### config.mk
export PLATFORM = ihp-sg13g2
export DESIGN_NAME = mips_ctrl_fsm
export DESIGN_NICKNAME = d
export VERILOG_FILES = /design/src/rtl/mips_ctrl_pkg.sv /design/src/rtl/mips_inst_classify.sv /design/src/rtl/mips_ctrl_fsm.sv
export SDC_FILE = /design/constraint.sdc
export NUM_CORES = 1
export LEC_CHECK = 0
export ABC_CLOCK_PERIOD_IN_PS = 1930
export BUFFER_PORTS_ARGS = -buffer_cell sg13g2_buf_1
export CORE_MARGIN = 25
export CORE_UTILIZATION = 55
export CTS_CLUSTER_DIAMETER = 120
export DETAILED_ROUTE_END_ITERATION = 6
export PLACE_DENSITY = 0.87
export SLEW_MARGIN = 0
export SYNTH_ARGS = -nofsm -noshare
export SYNTH_HDL_FRONTEND = slang
export SYNTH_SLANG_ARGS = --single-unit
### constraint.sdc
create_clock -name clk -period 1.93 [get_ports clk]
set_input_delay 0.0965 -clock clk [delete_from_list [all_inputs] [get_ports clk]]
set_output_delay 0.0965 -clock clk [all_outputs]
set_load 0.03 [all_outputs]
### src/rtl/mips_ctrl_pkg.sv
// Shared types and encodings for the multi-cycle MIPS control unit.
package mips_ctrl_pkg;

  typedef enum logic [2:0] {
    S_IDLE   = 3'd0,
    S_FETCH  = 3'd1,
    S_DECODE = 3'd2,
    S_EXEC   = 3'd3,
    S_MEM    = 3'd4,
    S_WB     = 3'd5,
    S_HALT   = 3'd6
  } state_e;

  typedef enum logic [3:0] {
    CLS_RALU  = 4'd0,
    CLS_IALU  = 4'd1,
    CLS_LOAD  = 4'd2,
    CLS_STORE = 4'd3,
    CLS_BR    = 4'd4,
    CLS_J     = 4'd5,
    CLS_JAL   = 4'd6,
    CLS_JR    = 4'd7,
    CLS_JALR  = 4'd8,
    CLS_ILL   = 4'd9
  } cls_e;

  localparam logic [5:0] OP_SPECIAL = 6'd0;
  localparam logic [5:0] OP_REGIMM  = 6'd1;
  localparam logic [5:0] OP_J       = 6'd2;
  localparam logic [5:0] OP_JAL     = 6'd3;
  localparam logic [5:0] FUNCT_JR   = 6'd8;
  localparam logic [5:0] FUNCT_JALR = 6'd9;

  localparam logic [1:0] PC_SRC_PC4    = 2'd0;
  localparam logic [1:0] PC_SRC_BRANCH = 2'd1;
  localparam logic [1:0] PC_SRC_JUMP   = 2'd2;
  localparam logic [1:0] PC_SRC_REG    = 2'd3;

  localparam logic [1:0] REG_DEST_RT = 2'd0;
  localparam logic [1:0] REG_DEST_RD = 2'd1;
  localparam logic [1:0] REG_DEST_RA = 2'd2;

  localparam logic [1:0] M2R_ALU  = 2'd0;
  localparam logic [1:0] M2R_MEM  = 2'd1;
  localparam logic [1:0] M2R_LINK = 2'd2;

endpackage

### src/rtl/mips_inst_classify.sv
// Combinational instruction classifier: opcode/funct to instruction class.
module mips_inst_classify
  import mips_ctrl_pkg::*;
(
  input  logic [31:0] instr,
  output cls_e        cls
);

  logic [5:0] opcode;
  logic [5:0] funct;
  // Only opcode and funct select the class; the remaining fields are datapath-only.
  logic       unused_instr_bits;

  assign opcode            = instr[31:26];
  assign funct             = instr[5:0];
  assign unused_instr_bits = ^instr[25:6];

  // Priority decode of opcode groups; anything unmatched is illegal.
  always_comb begin
    cls = CLS_ILL;
    if (opcode == OP_SPECIAL) begin
      if (funct == FUNCT_JR)
        cls = CLS_JR;
      else if (funct == FUNCT_JALR)
        cls = CLS_JALR;
      else
        cls = CLS_RALU;
    end else if (opcode == OP_REGIMM || opcode[5:2] == 4'b0001) begin
      cls = CLS_BR;
    end else if (opcode == OP_J) begin
      cls = CLS_J;
    end else if (opcode == OP_JAL) begin
      cls = CLS_JAL;
    end else if (opcode[5:3] == 3'b001) begin
      cls = CLS_IALU;
    end else if (opcode[5:3] == 3'b100) begin
      cls = CLS_LOAD;
    end else if (opcode[5:3] == 3'b101) begin
      cls = CLS_STORE;
    end
  end

endmodule

### src/rtl/mips_ctrl_fsm.sv
// Multi-cycle MIPS control unit: fetch/decode/execute/memory/writeback sequencing
// with memory wait handshake and stuck-memory timeout.
//
// state  | meaning
// IDLE   | one cycle after reset, all outputs low
// FETCH  | instruction read; IR/PC written on the cycle wait drops
// DECODE | class registered; illegal instructions retire here
// EXEC   | ALU operand select, branches and jumps (jumps/branches retire here)
// MEM    | load/store strobe held across waitrequest
// WB     | register-file write for ALU ops and loads
// HALT   | memory timed out; parked until reset
module mips_ctrl_fsm
  import mips_ctrl_pkg::*;
#(
  parameter int WAIT_TIMEOUT = 1024,
  parameter bit EN_LINK      = 1'b1
) (
  input  logic        clk,
  input  logic        reset,
  input  logic [31:0] instr,
  input  logic        mem_waitrequest,
  output logic        mem_read,
  output logic        mem_write,
  output logic        ir_write,
  output logic        pc_write,
  output logic [1:0]  pc_src,
  output logic        alu_src,
  output logic        branch,
  output logic        reg_write,
  output logic [1:0]  reg_dest,
  output logic [1:0]  mem_to_reg,
  output logic        instr_done,
  output logic        illegal,
  output logic        timeout_err
);

  localparam int CNT_W = (WAIT_TIMEOUT > 0) ? $clog2(WAIT_TIMEOUT + 1) : 1;
  // Count value at the start of the last allowed waiting cycle.
  localparam logic [CNT_W-1:0] CNT_LAST = CNT_W'((WAIT_TIMEOUT > 0) ? WAIT_TIMEOUT - 1 : 0);
  localparam logic [CNT_W-1:0] CNT_ONE  = CNT_W'(1);

  state_e           state;
  state_e           state_nxt;
  cls_e             cls_q;
  cls_e             instr_cls;
  logic [CNT_W-1:0] wait_cnt;
  logic             err_q;
  logic             in_wait_state;
  logic             timeout_hit;

  mips_inst_classify u_classify (
    .instr (instr),
    .cls   (instr_cls)
  );

  assign in_wait_state = (state == S_FETCH) || (state == S_MEM);
  assign timeout_hit   = (WAIT_TIMEOUT > 0) && in_wait_state && mem_waitrequest &&
                         (wait_cnt == CNT_LAST);
  assign timeout_err   = err_q;

  // Next-state selection.
  always_comb begin
    state_nxt = state;
    case (state)
      S_IDLE:   state_nxt = S_FETCH;
      S_FETCH: begin
        if (timeout_hit)
          state_nxt = S_HALT;
        else if (!mem_waitrequest)
          state_nxt = S_DECODE;
      end
      S_DECODE: state_nxt = (instr_cls == CLS_ILL) ? S_FETCH : S_EXEC;
      S_EXEC: begin
        case (cls_q)
          CLS_RALU, CLS_IALU:  state_nxt = S_WB;
          CLS_LOAD, CLS_STORE: state_nxt = S_MEM;
          default:             state_nxt = S_FETCH;
        endcase
      end
      S_MEM: begin
        if (timeout_hit)
          state_nxt = S_HALT;
        else if (!mem_waitrequest)
          state_nxt = (cls_q == CLS_LOAD) ? S_WB : S_FETCH;
      end
      S_WB:     state_nxt = S_FETCH;
      S_HALT:   state_nxt = S_HALT;
      default:  state_nxt = S_IDLE;
    endcase
  end

  // State, class, wait counter and sticky timeout flag.
  always_ff @(posedge clk or negedge reset) begin
    if (!reset) begin
      state    <= S_IDLE;
      cls_q    <= CLS_RALU;
      wait_cnt <= '0;
      err_q    <= 1'b0;
    end else begin
      state <= state_nxt;
      if (state == S_DECODE)
        cls_q <= instr_cls;
      if (state_nxt != state || !mem_waitrequest || !in_wait_state)
        wait_cnt <= '0;
      else if (wait_cnt != '1)
        wait_cnt <= wait_cnt + CNT_ONE;
      if (timeout_hit)
        err_q <= 1'b1;
    end
  end

  // Output decode from registered state/class; waitrequest only gates handshake edges.
  always_comb begin
    mem_read   = 1'b0;
    mem_write  = 1'b0;
    ir_write   = 1'b0;
    pc_write   = 1'b0;
    pc_src     = PC_SRC_PC4;
    alu_src    = 1'b0;
    branch     = 1'b0;
    reg_write  = 1'b0;
    reg_dest   = REG_DEST_RT;
    mem_to_reg = M2R_ALU;
    instr_done = 1'b0;
    illegal    = 1'b0;
    case (state)
      S_FETCH: begin
        mem_read = 1'b1;
        ir_write = !mem_waitrequest;
        pc_write = !mem_waitrequest;
      end
      S_DECODE: begin
        illegal    = (instr_cls == CLS_ILL);
        instr_done = (instr_cls == CLS_ILL);
      end
      S_EXEC: begin
        case (cls_q)
          CLS_IALU, CLS_LOAD, CLS_STORE: alu_src = 1'b1;
          CLS_BR: begin
            branch     = 1'b1;
            pc_src     = PC_SRC_BRANCH;
            instr_done = 1'b1;
          end
          CLS_J, CLS_JAL: begin
            pc_write   = 1'b1;
            pc_src     = PC_SRC_JUMP;
            instr_done = 1'b1;
          end
          CLS_JR, CLS_JALR: begin
            pc_write   = 1'b1;
            pc_src     = PC_SRC_REG;
            instr_done = 1'b1;
          end
          default: ;
        endcase
        if (EN_LINK && (cls_q == CLS_JAL || cls_q == CLS_JALR)) begin
          reg_write  = 1'b1;
          mem_to_reg = M2R_LINK;
          reg_dest   = (cls_q == CLS_JAL) ? REG_DEST_RA : REG_DEST_RD;
        end
      end
      S_MEM: begin
        mem_read   = (cls_q == CLS_LOAD);
        mem_write  = (cls_q == CLS_STORE);
        instr_done = (cls_q == CLS_STORE) && !mem_waitrequest;
      end
      S_WB: begin
        reg_write  = 1'b1;
        instr_done = 1'b1;
        if (cls_q == CLS_LOAD) begin
          mem_to_reg = M2R_MEM;
          reg_dest   = REG_DEST_RT;
        end else if (cls_q == CLS_RALU) begin
          reg_dest = REG_DEST_RD;
        end
      end
      default: ;
    endcase
  end

endmodule

==> results of run 1 <==
[worst register-to-register path, stage delays in order (launching register included)]
cell and delay (ps):
sg13g2_dfrbpq_1 240, sg13g2_nand2b_1 180, sg13g2_a21oi_1 220, sg13g2_nand2_2 140, sg13g2_buf_1 140, sg13g2_nor3_1 120
[cell usage in the layout, fill, tap and decap left out, types with 4 or more instances in the layout]
cell / n
sg13g2_nand2b_1: 10
sg13g2_and2_1: 5
sg13g2_nand2_1: 7
sg13g2_a21oi_1: 17
sg13g2_nand4_1: 4
sg13g2_dfrbpq_1: 19
sg13g2_o21ai_1: 9
sg13g2_buf_1: 36
sg13g2_or2_1: 7
sg13g2_nand3_1: 9
sg13g2_nor2_1: 7
sg13g2_buf_2: 5
sg13g2_nor2b_1: 7
sg13g2_inv_1: 13
sg13g2_nor4_1: 7
sg13g2_nor3_1: 15
[synthesized netlist by cell type]
| library cell | number | area [um2] |
|---|---|---|
| sg13g2_buf_2 | 4 | 36.3 |
| sg13g2_inv_1 | 12 | 65.3 |
| sg13g2_nand4_1 | 4 | 43.5 |
| sg13g2_nand3b_1 | 3 | 38.1 |
| sg13g2_nor2_1 | 7 | 50.8 |
| sg13g2_nand2_1 | 7 | 50.8 |
| sg13g2_and4_1 | 3 | 43.5 |
| sg13g2_or4_1 | 2 | 29.0 |
| sg13g2_o21ai_1 | 9 | 81.6 |
| sg13g2_a21o_1 | 2 | 25.4 |
| sg13g2_nand2_2 | 1 | 10.9 |
| sg13g2_mux2_1 | 2 | 36.3 |
| sg13g2_or2_1 | 7 | 63.5 |
| sg13g2_and2_1 | 5 | 45.4 |
| sg13g2_buf_8 | 1 | 23.6 |
| sg13g2_nor4_1 | 7 | 76.2 |
| sg13g2_dfrbpq_1 | 19 | 931 |
| sg13g2_a21oi_1 | 17 | 154 |
| sg13g2_or3_1 | 3 | 38.1 |
| sg13g2_nand3_1 | 9 | 81.6 |
| sg13g2_nand2b_1 | 10 | 90.7 |
| sg13g2_nor3_1 | 15 | 136 |
| sg13g2_and3_1 | 1 | 12.7 |
| sg13g2_nor2b_1 | 7 | 63.5 |
| sg13g2_a22oi_1 | 3 | 32.5 |
[cell families (layout without fill, tap and decap cells)]
logic type	count (synthesis)	after routing	synth area share [%]
flops	19	19	41.2
buf+inv	17	54	5.54
compound gates	31	31	13.0
simple gates	91	91	38.7
mux	2	2	1.61
[sequential cells by signal, summed over array words and instances (netlist names)]
name and flops:
cls_q 4, state 3, timeout_err 1, wait_cnt 11
[metrics by stage]
stage                     total power, mW  instance area (um2)  cells  hold slack, ps
after floorplan                      1.04                 2260    160             194
final                                1.27                 2510    197             123
after CTS                            1.27                 2510    197             113
after detailed placement             1.15                 2460    191             280
after global routing                 1.34                 2510    197             126
after global placement               1.13                 2460    191             271
[layout make-up]
type	instances	area, um2	area share [%]
inverter	12	65.3	2.60
clock buffer	5	45.4	1.81
sequential	19	931	37.0
clock inverter	1	5.44	0.217
timing repair buffer	36	261	10.4
multi-input combinational	124	1200	47.9
[power groups by stage]
| stage | clock [mW] | sequential, mW | combinational (mW) |
|---|---|---|---|
| finish | 0.131 | 0.704 | 0.435 |
| global placement | 0 | 0.707 | 0.423 |
| floorplan | 0 | 0.684 | 0.356 |
| global route | 0.148 | 0.712 | 0.485 |
| CTS | 0.134 | 0.702 | 0.438 |
| detailed placement | 0 | 0.710 | 0.435 |
[worst min path at each step]
stage / startpoint / to / slack (ps) / depth (start not counted)
after floorplan: reset / cls_q[0]$_DFFE_PN0P_ / 190 / 0
after global placement: timeout_err$_DFFE_PN0P_ / timeout_err$_DFFE_PN0P_ / 270 / 1
after detailed placement: timeout_err$_DFFE_PN0P_ / timeout_err$_DFFE_PN0P_ / 280 / 1
after CTS: instr[30] / cls_q[3]$_DFFE_PN0P_ / 110 / 3
after global routing: instr[30] / cls_q[3]$_DFFE_PN0P_ / 130 / 3
final: instr[30] / cls_q[3]$_DFFE_PN0P_ / 120 / 3
[layer usage]
layer	GRT usage (%)	up-vias	part of all wire, %
Metal1	-	656	-
Metal2	14.5	559	57
Metal3	6.88	47	39
Metal4	0	0	4.8
Metal5	0	-	0
==> results_dict.tcl, run 1 <==
set metrics [dict create \
    run_status "finished clean" \
    post_cts_resize_count 0 \
    timing.setup.critical_path_class "flip-flop to output port" \
    worst-path-stages 6 \
    areaGrowthSynthToFinish_pct 11.2 \
    die-width_um 114 \
    critical_path.slowest_cell "sg13g2_nand3b_1" \
    cts.root.buffer_cell "sg13g2_buf_2" \
    route.detailed.drc 0 \
    worst_slew_margin_rel_pct 88.6 \
    global_route.overflow_total 0 \
    power_frac_clock_pct 10.3 \
    crit_arrival_ps 1380 \
    worst_slew_pin_slew_ps 286 \
    fp.dieArea_um2 13000 \
    cts_buffer_depth 2 \
    cp_cell_sequence "buf_1 -> nand3b_1 -> nand2b_1 -> nor3_1 -> or2_1 -> buf_1" \
    grtUsageTotal_pct 5.12 \
    detailroute.wirelength.metal4_um 216 \
    die_height_um 114 \
    wirelength_metal2_um 2570 \
    detail_route.wl_per_cell_um 23.1 \
    timing.clock.skew_ps 6.91 \
    grt_pass1_vias 1212 \
    setup_viol_count_final 0 \
    path_buf_inv 2 \
    final_util_pct 65.6 \
    antenna_found_initial 0 \
    power_switching_share_pct 32.3 \
    clock_network_latency_to_the_later_pin_of_the_worst_skew_pair_ps 190 \
    r2r-start "state[0]$_DFF_PN0_" \
    syn_nets 195 \
    ios 51 \
    tapcell.inserted 0 \
    setup_repair_after_global_routing_missed_its_margin "no" \
    worst_path_most_repeated_cell "sg13g2_buf_1" \
    timing_max_transition_violations_final 0 \
    synth.lib_cells_used.distinct 25 \
    critPathLaunch "state[2]$_DFF_PN0_" \
    netlist_instances 160 \
    report.final.hold_viol_count 0 \
    cts.sinks 19 \
    endpoint "reg_write" \
    drv.max_cap_violation_count 0 \
    critical_path.max_fanout 8 \
    power_leakage_nw 92.8 \
    placement_rows 16 \
    ffs_latches_synth 19 \
    initial_utilization_pct 59.0 \
    cp.required_ps 1830 \
    antenna_violating_nets_left 0 \
    gp_congestion 0.546 \
    metal3_length_um 1750 \
    cts_buffers 5 \
    drv_fanout 0 \
    finalWorstPathRequiredPeriod_ps 1480 \
    power-per-cell-area_nw_per_um2 505 \
    vias_per_cell 6.41 \
    synth-warning-count 1 \
    reg_to_reg_critical_path_endpoint "wait_cnt[3]$_DFFE_PN0P_" \
    cp-end-kind "output port" \
    numPortBuffers 30 \
    total_switching_power_uw 410 \
    diodes 0 \
    synth.avg_cell_area_um2 14.1 \
    min_period_over_period_pct 76.4 \
    nets 233 \
    num_vias 1262 \
    grt_start_max_net_pins 9 \
    floorplan.core_area_um2 3830 \
    fraction_of_layout_instances_using_a_drive_strength_above_1_pct 3.05 \
    seqPwrFrac_pct 55.4 \
    ff2ff_path_depth 5 \
    netlist_area_um2 2260 \
    final.setup.worst_slack_ps 455 \
    dp_hpwl_um 3710 \
    ctsHtreeMaxLevel 2 \
    cp_top_family "simple AND/OR/NAND/NOR gates" \
    final.setup.tns_ps 0 \
    cts-hold-fix-buffers 0 \
    drtPass1Iterations 4 \
    cp_startpoint_kind "flip-flop" \
    cts.reportedPaths.clkPinSlew_ps 60 \
    place_worst_setup_slack_ps 672 \
    fmax_mhz 678 \
    r2r_setup_slack_ps 760 \
    worst_ir_drop_vdd_v 0.00344 \
    comb_power_share_pct 34.3 \
    cts_post_setup_buffers_inserted 0 \
    detail_route.wirelength_um 4540 \
    cellInternalPower_uw 860 \
    worstHoldPathType "input pin to flip-flop" \
    fillers 198 \
    cpPeakStageDelay_ps 290 \
    grt_first_pass_wirelength_um 7300 \
    drt_iter0_drc 93 \
    tritoncts "built" \
    fraction_of_the_yosys_area_taken_by_sequential_cells_pct 41.2 \
]
No activity file was read; power rests on OpenSTA's default activity.
==> inputs of run 2 (changes only) <==
Settings changed: ABC_CLOCK_PERIOD_IN_PS 1930 to 1400, CORE_UTILIZATION 55 to 51, PLACE_DENSITY 0.87 to 0.81.
Clock period 1.93 ns to 1.4 ns, I/O delays scaled along.
==> run 2 against run 1 <==
Sequential power rose by 38%. Final cell count rose by 1.0%. Combinational power rose by 42%. Critical path depth did not move. Die area rose by 4.4%. Via count rose by 1.0%. Critical path type unchanged.
==> results_dict.tcl, run 2 (synthesis results as in run 1) <==
set metrics [dict create \
    ios 51 \
    power_switching_share_pct 32.4 \
    cts_buffer_depth 2 \
    finalWorstPathRequiredPeriod_ps 1270 \
    cts_buffers 5 \
    fp.dieArea_um2 13600 \
    report.final.hold_viol_count 0 \
    comb_power_share_pct 35.0 \
    cts.root.buffer_cell "sg13g2_buf_2" \
    final_design_area_no_fill_um2 2530 \
    timing.clock.skew_ps 4.08 \
    seqPwrFrac_pct 55.0 \
    setup_repair_after_global_routing_missed_its_margin "no" \
    timing.setup.critical_path_class "flip-flop to output port" \
    power-per-cell-area_nw_per_um2 698 \
    cp-end-kind "output port" \
    vias_per_cell 6.41 \
    power_leakage_nw 115 \
    drtPass1Iterations 4 \
    drv.max_cap_violation_count 0 \
    power_frac_clock_pct 10.0 \
    total_switching_power_uw 572 \
    grt_pass1_vias 1255 \
    initial_utilization_pct 53.5 \
    detail_route.wirelength_um 4530 \
    worst_ir_drop_vdd_v 0.00679 \
    die_height_um 117 \
    floorplan.core_area_um2 4230 \
    cts.sinks 19 \
    worst_slew_margin_rel_pct 90.3 \
    worst_slew_pin_slew_ps 242 \
    fraction_of_layout_instances_using_a_drive_strength_above_1_pct 3.52 \
    setup_viol_count_final 0 \
    detail_route.wl_per_cell_um 22.8 \
    min_period_over_period_pct 90.4 \
    nets 235 \
    antenna_found_initial 0 \
    final.setup.tns_ps 0 \
    gp_congestion 0.494 \
    drt_iter0_drc 83 \
    diodes 0 \
    placement_rows 17 \
    worstHoldPathType "input pin to flip-flop" \
    cts-hold-fix-buffers 0 \
    largest_registers "wait_cnt: 11 flops, cls_q: 4 flops, state: 3 flops" \
    ctsHtreeMaxLevel 2 \
    antenna_violating_nets_left 0 \
    grtUsageTotal_pct 4.73 \
    timing_max_transition_violations_final 0 \
    clock_network_latency_to_the_later_pin_of_the_worst_skew_pair_ps 180 \
    post_dp_cell_area_um2 2470 \
    fmax_mhz 790 \
    cellInternalPower_mw 1.20 \
    cts.reportedPaths.clkPinSlew_ps 50 \
    grt_first_pass_wirelength_um 7550 \
    dp_hpwl_um 3750 \
    grt_start_max_net_pins 9 \
    route.detailed.drc 0 \
    cp.required_ps 1330 \
    cp_startpoint_kind "flip-flop" \
    final_cell_mix "sg13g2_buf_1, sg13g2_dfrbpq_1, sg13g2_a21oi_1" \
    num_vias 1275 \
    areaGrowthSynthToFinish_pct 12.0 \
    largest_reg_flops 11 \
    tritoncts "built" \
    critical_path.max_fanout 7 \
    global_route.overflow_total 0 \
    numPortBuffers 30 \
    run_status "finished clean" \
    registers.top_by_ff_count "wait_cnt" \
    final_common_cell "sg13g2_buf_1" \
    die-width_um 117 \
    crit_arrival_ps 1200 \
    drv_fanout 0 \
    tapcell.inserted 0 \
]
[run 2: cell count changes in the layout (fill, tap and decap cells not counted)]
cell             delta
sg13g2_buf_1        +2
sg13g2_nand2b_2     +1
sg13g2_nand2b_1     -1
[run 2: final timing paths]
check                                         from                      end  slack (ps)  cells after the start
setup / recovery                state[1]$_DFF_PN0_               instr_done         130                      6
hold / removal                           instr[30]     cls_q[3]$_DFFE_PN0P_         110                      3
setup reg to reg           wait_cnt[0]$_DFFE_PN0P_  timeout_err$_DFFE_PN0P_         260                      4
hold reg to reg            timeout_err$_DFFE_PN0P_  timeout_err$_DFFE_PN0P_         290                      1
max in group asynchronous                    reset     cls_q[3]$_DFFE_PN0P_         980                      2
min in group asynchronous                    reset  wait_cnt[0]$_DFFE_PN0P_         130                      1
[run 2: per-layer routing]
layer,up-vias,global-route usage [%],wire (um)
Metal1,661,-,-
Metal2,567,13.1,2540
Metal3,47,6.50,1780
Metal4,0,0.135,209
Metal5,-,0,0
[run 2: final cells by class]
class                   count  area, um2
flip-flops and latches     19        931
multi-input cells         124       1210
clock buffers               5       45.4
repair buffers             38        276
clock inverters             1       5.44
fillers                   228       1690
inverters                  12       65.3
[run 2: power groups by stage]
stage	clock, mW	sequential [mW]	combinational, mW
finish	0.178	0.972	0.619
global route	0.205	0.986	0.681
CTS	0.183	0.969	0.611
detailed placement	0	0.981	0.609
global placement	0	0.973	0.592
floorplan	0	0.943	0.491
[run 2: worst max-delay path, cell delays in order (launching register included)]
cell and delay (ps):
sg13g2_dfrbpq_1 260, sg13g2_buf_1 150, sg13g2_nor2b_1 140, sg13g2_nand2b_2 120
sg13g2_nor2_1 100, sg13g2_or4_1 110, sg13g2_buf_1 150
[run 2: what timing repair did]
action | 4_1_cts | 5_1_grt
setup buffers | 0 | 1
gates resized for setup | 0 | 1
endpoints found under the setup margin | 0 | 2
[run 2: metrics by stage]
stage          utilization (%)  hold slack (ps)  worst slack (ps)  total power, mW  std cells
2_1_floorplan                -              167               184             1.43        160
3_3_place_gp              58.4              272               297             1.57        192
3_5_place_dp              58.4              282               268             1.59        192
4_1_cts                   59.6             96.0              70.1             1.76        198
5_1_grt                   59.9             92.7              17.4             1.87        199
6_report                  59.9              105               134             1.77        199
==> inputs of run 3 (changes only) <==
Settings changed: ABC_CLOCK_PERIOD_IN_PS 1400 to 1500, CELL_PAD_IN_SITES_DETAIL_PLACEMENT from default to 0, CELL_PAD_IN_SITES_GLOBAL_PLACEMENT from default to 2, CORE_UTILIZATION 51 to 32, PLACE_DENSITY 0.81 to default, PLACE_DENSITY_LB_ADDON from default to 0.1.
Clock period 1.4 ns to 1.5 ns, I/O delays scaled along.
==> run 3 against run 2 <==
Critical path depth did not move. Final cell count did not move. Die area grew 32%. Cell area up 0.86%. Combinational power is 8.1% lower. Worst hold slack improved by 5.0 ps. Via count decreased by 5.5%. Setup slack improved by 18 ps. Sequential power shrank 6.2%. Critical path type unchanged. Largest cell class unchanged. Largest power group unchanged.
==> results_dict.tcl, run 3 (synthesis results as in run 1) <==
set metrics [dict create \
    run_status "finished clean" \
    seqPwrFrac_pct 53.2 \
    fillers 454 \
    drt_iter0_drc 43 \
    nets 235 \
    grtUsageTotal_pct 3.83 \
    floorplan.core_area_um2 6630 \
    detail_route.wl_per_cell_um 23.9 \
    ios 51 \
    largest_registers "wait_cnt: 11 flops, cls_q: 4 flops, state: 3 flops" \
    numPortBuffers 30 \
    route.detailed.drc 0 \
    global_route.overflow_total 0 \
    cts_post_setup_buffers_inserted 0 \
    post_cts_resize_count 0 \
    largest_reg_flops 11 \
    die_height_um 134 \
    timing_max_transition_violations_final 0 \
    tritoncts "built" \
    clock_network_latency_to_the_later_pin_of_the_worst_skew_pair_ps 190 \
    registers.top_by_ff_count "wait_cnt" \
    critical_path.max_fanout 7 \
    comb_power_share_pct 33.2 \
    cts_buffers 5 \
    cts-hold-fix-buffers 0 \
    worst_slew_margin_rel_pct 91.3 \
    report.final.hold_viol_count 0 \
    drv_fanout 0 \
    min_period_over_period_pct 89.9 \
    setup_viol_count_final 0 \
    final_cell_mix "sg13g2_buf_1, sg13g2_dfrbpq_1, sg13g2_a21oi_1" \
    num_vias 1205 \
    fmax_mhz 742 \
    grt_first_pass_wirelength_um 7730 \
    diodes 0 \
    worstHoldPathType "input pin to flip-flop" \
    final_common_cell "sg13g2_buf_1" \
    fraction_of_layout_instances_using_a_drive_strength_above_1_pct 3.02 \
    finalWorstPathRequiredPeriod_ps 1350 \
    antenna_violating_nets_left 0 \
    drtPass1Iterations 4 \
    cellInternalPower_mw 1.17 \
    antenna_found_initial 0 \
    final.setup.tns_ps 0 \
    layout.cells.non_filler 199 \
    fp.dieArea_um2 18000 \
    timing.clock.skew_ps 4.65 \
    crit_arrival_ps 1270 \
    grt_pass1_vias 1286 \
    placedCellCount 193 \
    power_switching_share_pct 31.9 \
    total_switching_power_uw 547 \
    final_util_pct 38.5 \
    cts.root.buffer_cell "sg13g2_buf_4" \
    initial_utilization_pct 34.1 \
    power_leakage_nw 258 \
    power_frac_clock_pct 13.6 \
    areaGrowthSynthToFinish_pct 13.0 \
    fin_total_pwr_mw 1.72 \
    grt_start_max_net_pins 9 \
    timing.setup.critical_path_class "flip-flop to output port" \
    dp_hpwl_um 3900 \
    power-per-cell-area_nw_per_um2 672 \
    setup_repair_after_global_routing_missed_its_margin "no" \
    cts.sinks 19 \
    ctsHtreeMaxLevel 2 \
    cts.reportedPaths.clkPinSlew_ps 40 \
    cts_buffer_depth 2 \
    detail_route.wirelength_um 4750 \
    die-width_um 134 \
    worst_slew_pin_slew_ps 217 \
    cp.required_ps 1420 \
    cp-end-kind "output port" \
    vias_per_cell 6.06 \
    placement_rows 21 \
    worst_ir_drop_vdd_v 0.00316 \
    tapcell.inserted 0 \
    gp_congestion 0.480 \
    cp_startpoint_kind "flip-flop" \
    drv.max_cap_violation_count 0 \
]
==> run 3: power groups by stage <==
stage	registers (mW)	clock network, mW	logic [mW]
2_1_floorplan	0.880	0	0.458
3_3_place_gp	0.915	0	0.568
3_5_place_dp	0.922	0	0.572
4_1_cts	0.914	0.241	0.575
5_1_grt	0.930	0.262	0.635
6_report	0.912	0.234	0.569
==> run 3: final timing paths <==
check / from / end / cells past startpoint / slack (ps)
min reg2reg: timeout_err$_DFFE_PN0P_ / timeout_err$_DFFE_PN0P_ / 1 / 290
min: instr[30] / cls_q[3]$_DFFE_PN0P_ / 3 / 110
max reg2reg: state[0]$_DFF_PN0_ / wait_cnt[7]$_DFFE_PN0P_ / 5 / 310
max in group asynchronous: reset / state[1]$_DFF_PN0_ / 2 / 1060
min in group asynchronous: reset / wait_cnt[4]$_DFFE_PN0P_ / 1 / 150
max: state[1]$_DFF_PN0_ / instr_done / 6 / 150
==> run 3: per-stage QoR <==
stage | hold slack, ps | worst slack [ps] | cell area, um2
2_1_floorplan | 172 | 279 | 2260
3_3_place_gp | 271 | 352 | 2480
3_5_place_dp | 281 | 327 | 2480
4_1_cts | 107 | 120 | 2550
5_1_grt | 113 | 38.0 | 2550
6_report | 110 | 152 | 2550
==> run 3: cell type report <==
class | count | area (um2) | share of cell area (%)
Clock buffer | 5 | 72.6 | 2.84
Clock inverter | 1 | 5.44 | 0.213
Inverter | 12 | 65.3 | 2.56
Multi-Input combinational cell | 124 | 1200 | 47.2
Sequential cell | 19 | 931 | 36.4
Timing Repair Buffer | 38 | 276 | 10.8
==> run 3: metal layers <==
layer,track usage (%),wire (um),vias up
Metal5,0,0,-
Metal4,0,10,0
Metal3,6.20,2110,2
Metal2,9.48,2630,539
Metal1,-,-,664
==> run 3: critical path, cell delays in order, from the launching register on <==
cell and delay, ps:
sg13g2_dfrbpq_1 250, sg13g2_buf_1 140, sg13g2_nor2b_1 120, sg13g2_nand2b_1 180
sg13g2_nor2_1 120, sg13g2_or4_1 120, sg13g2_buf_1 150
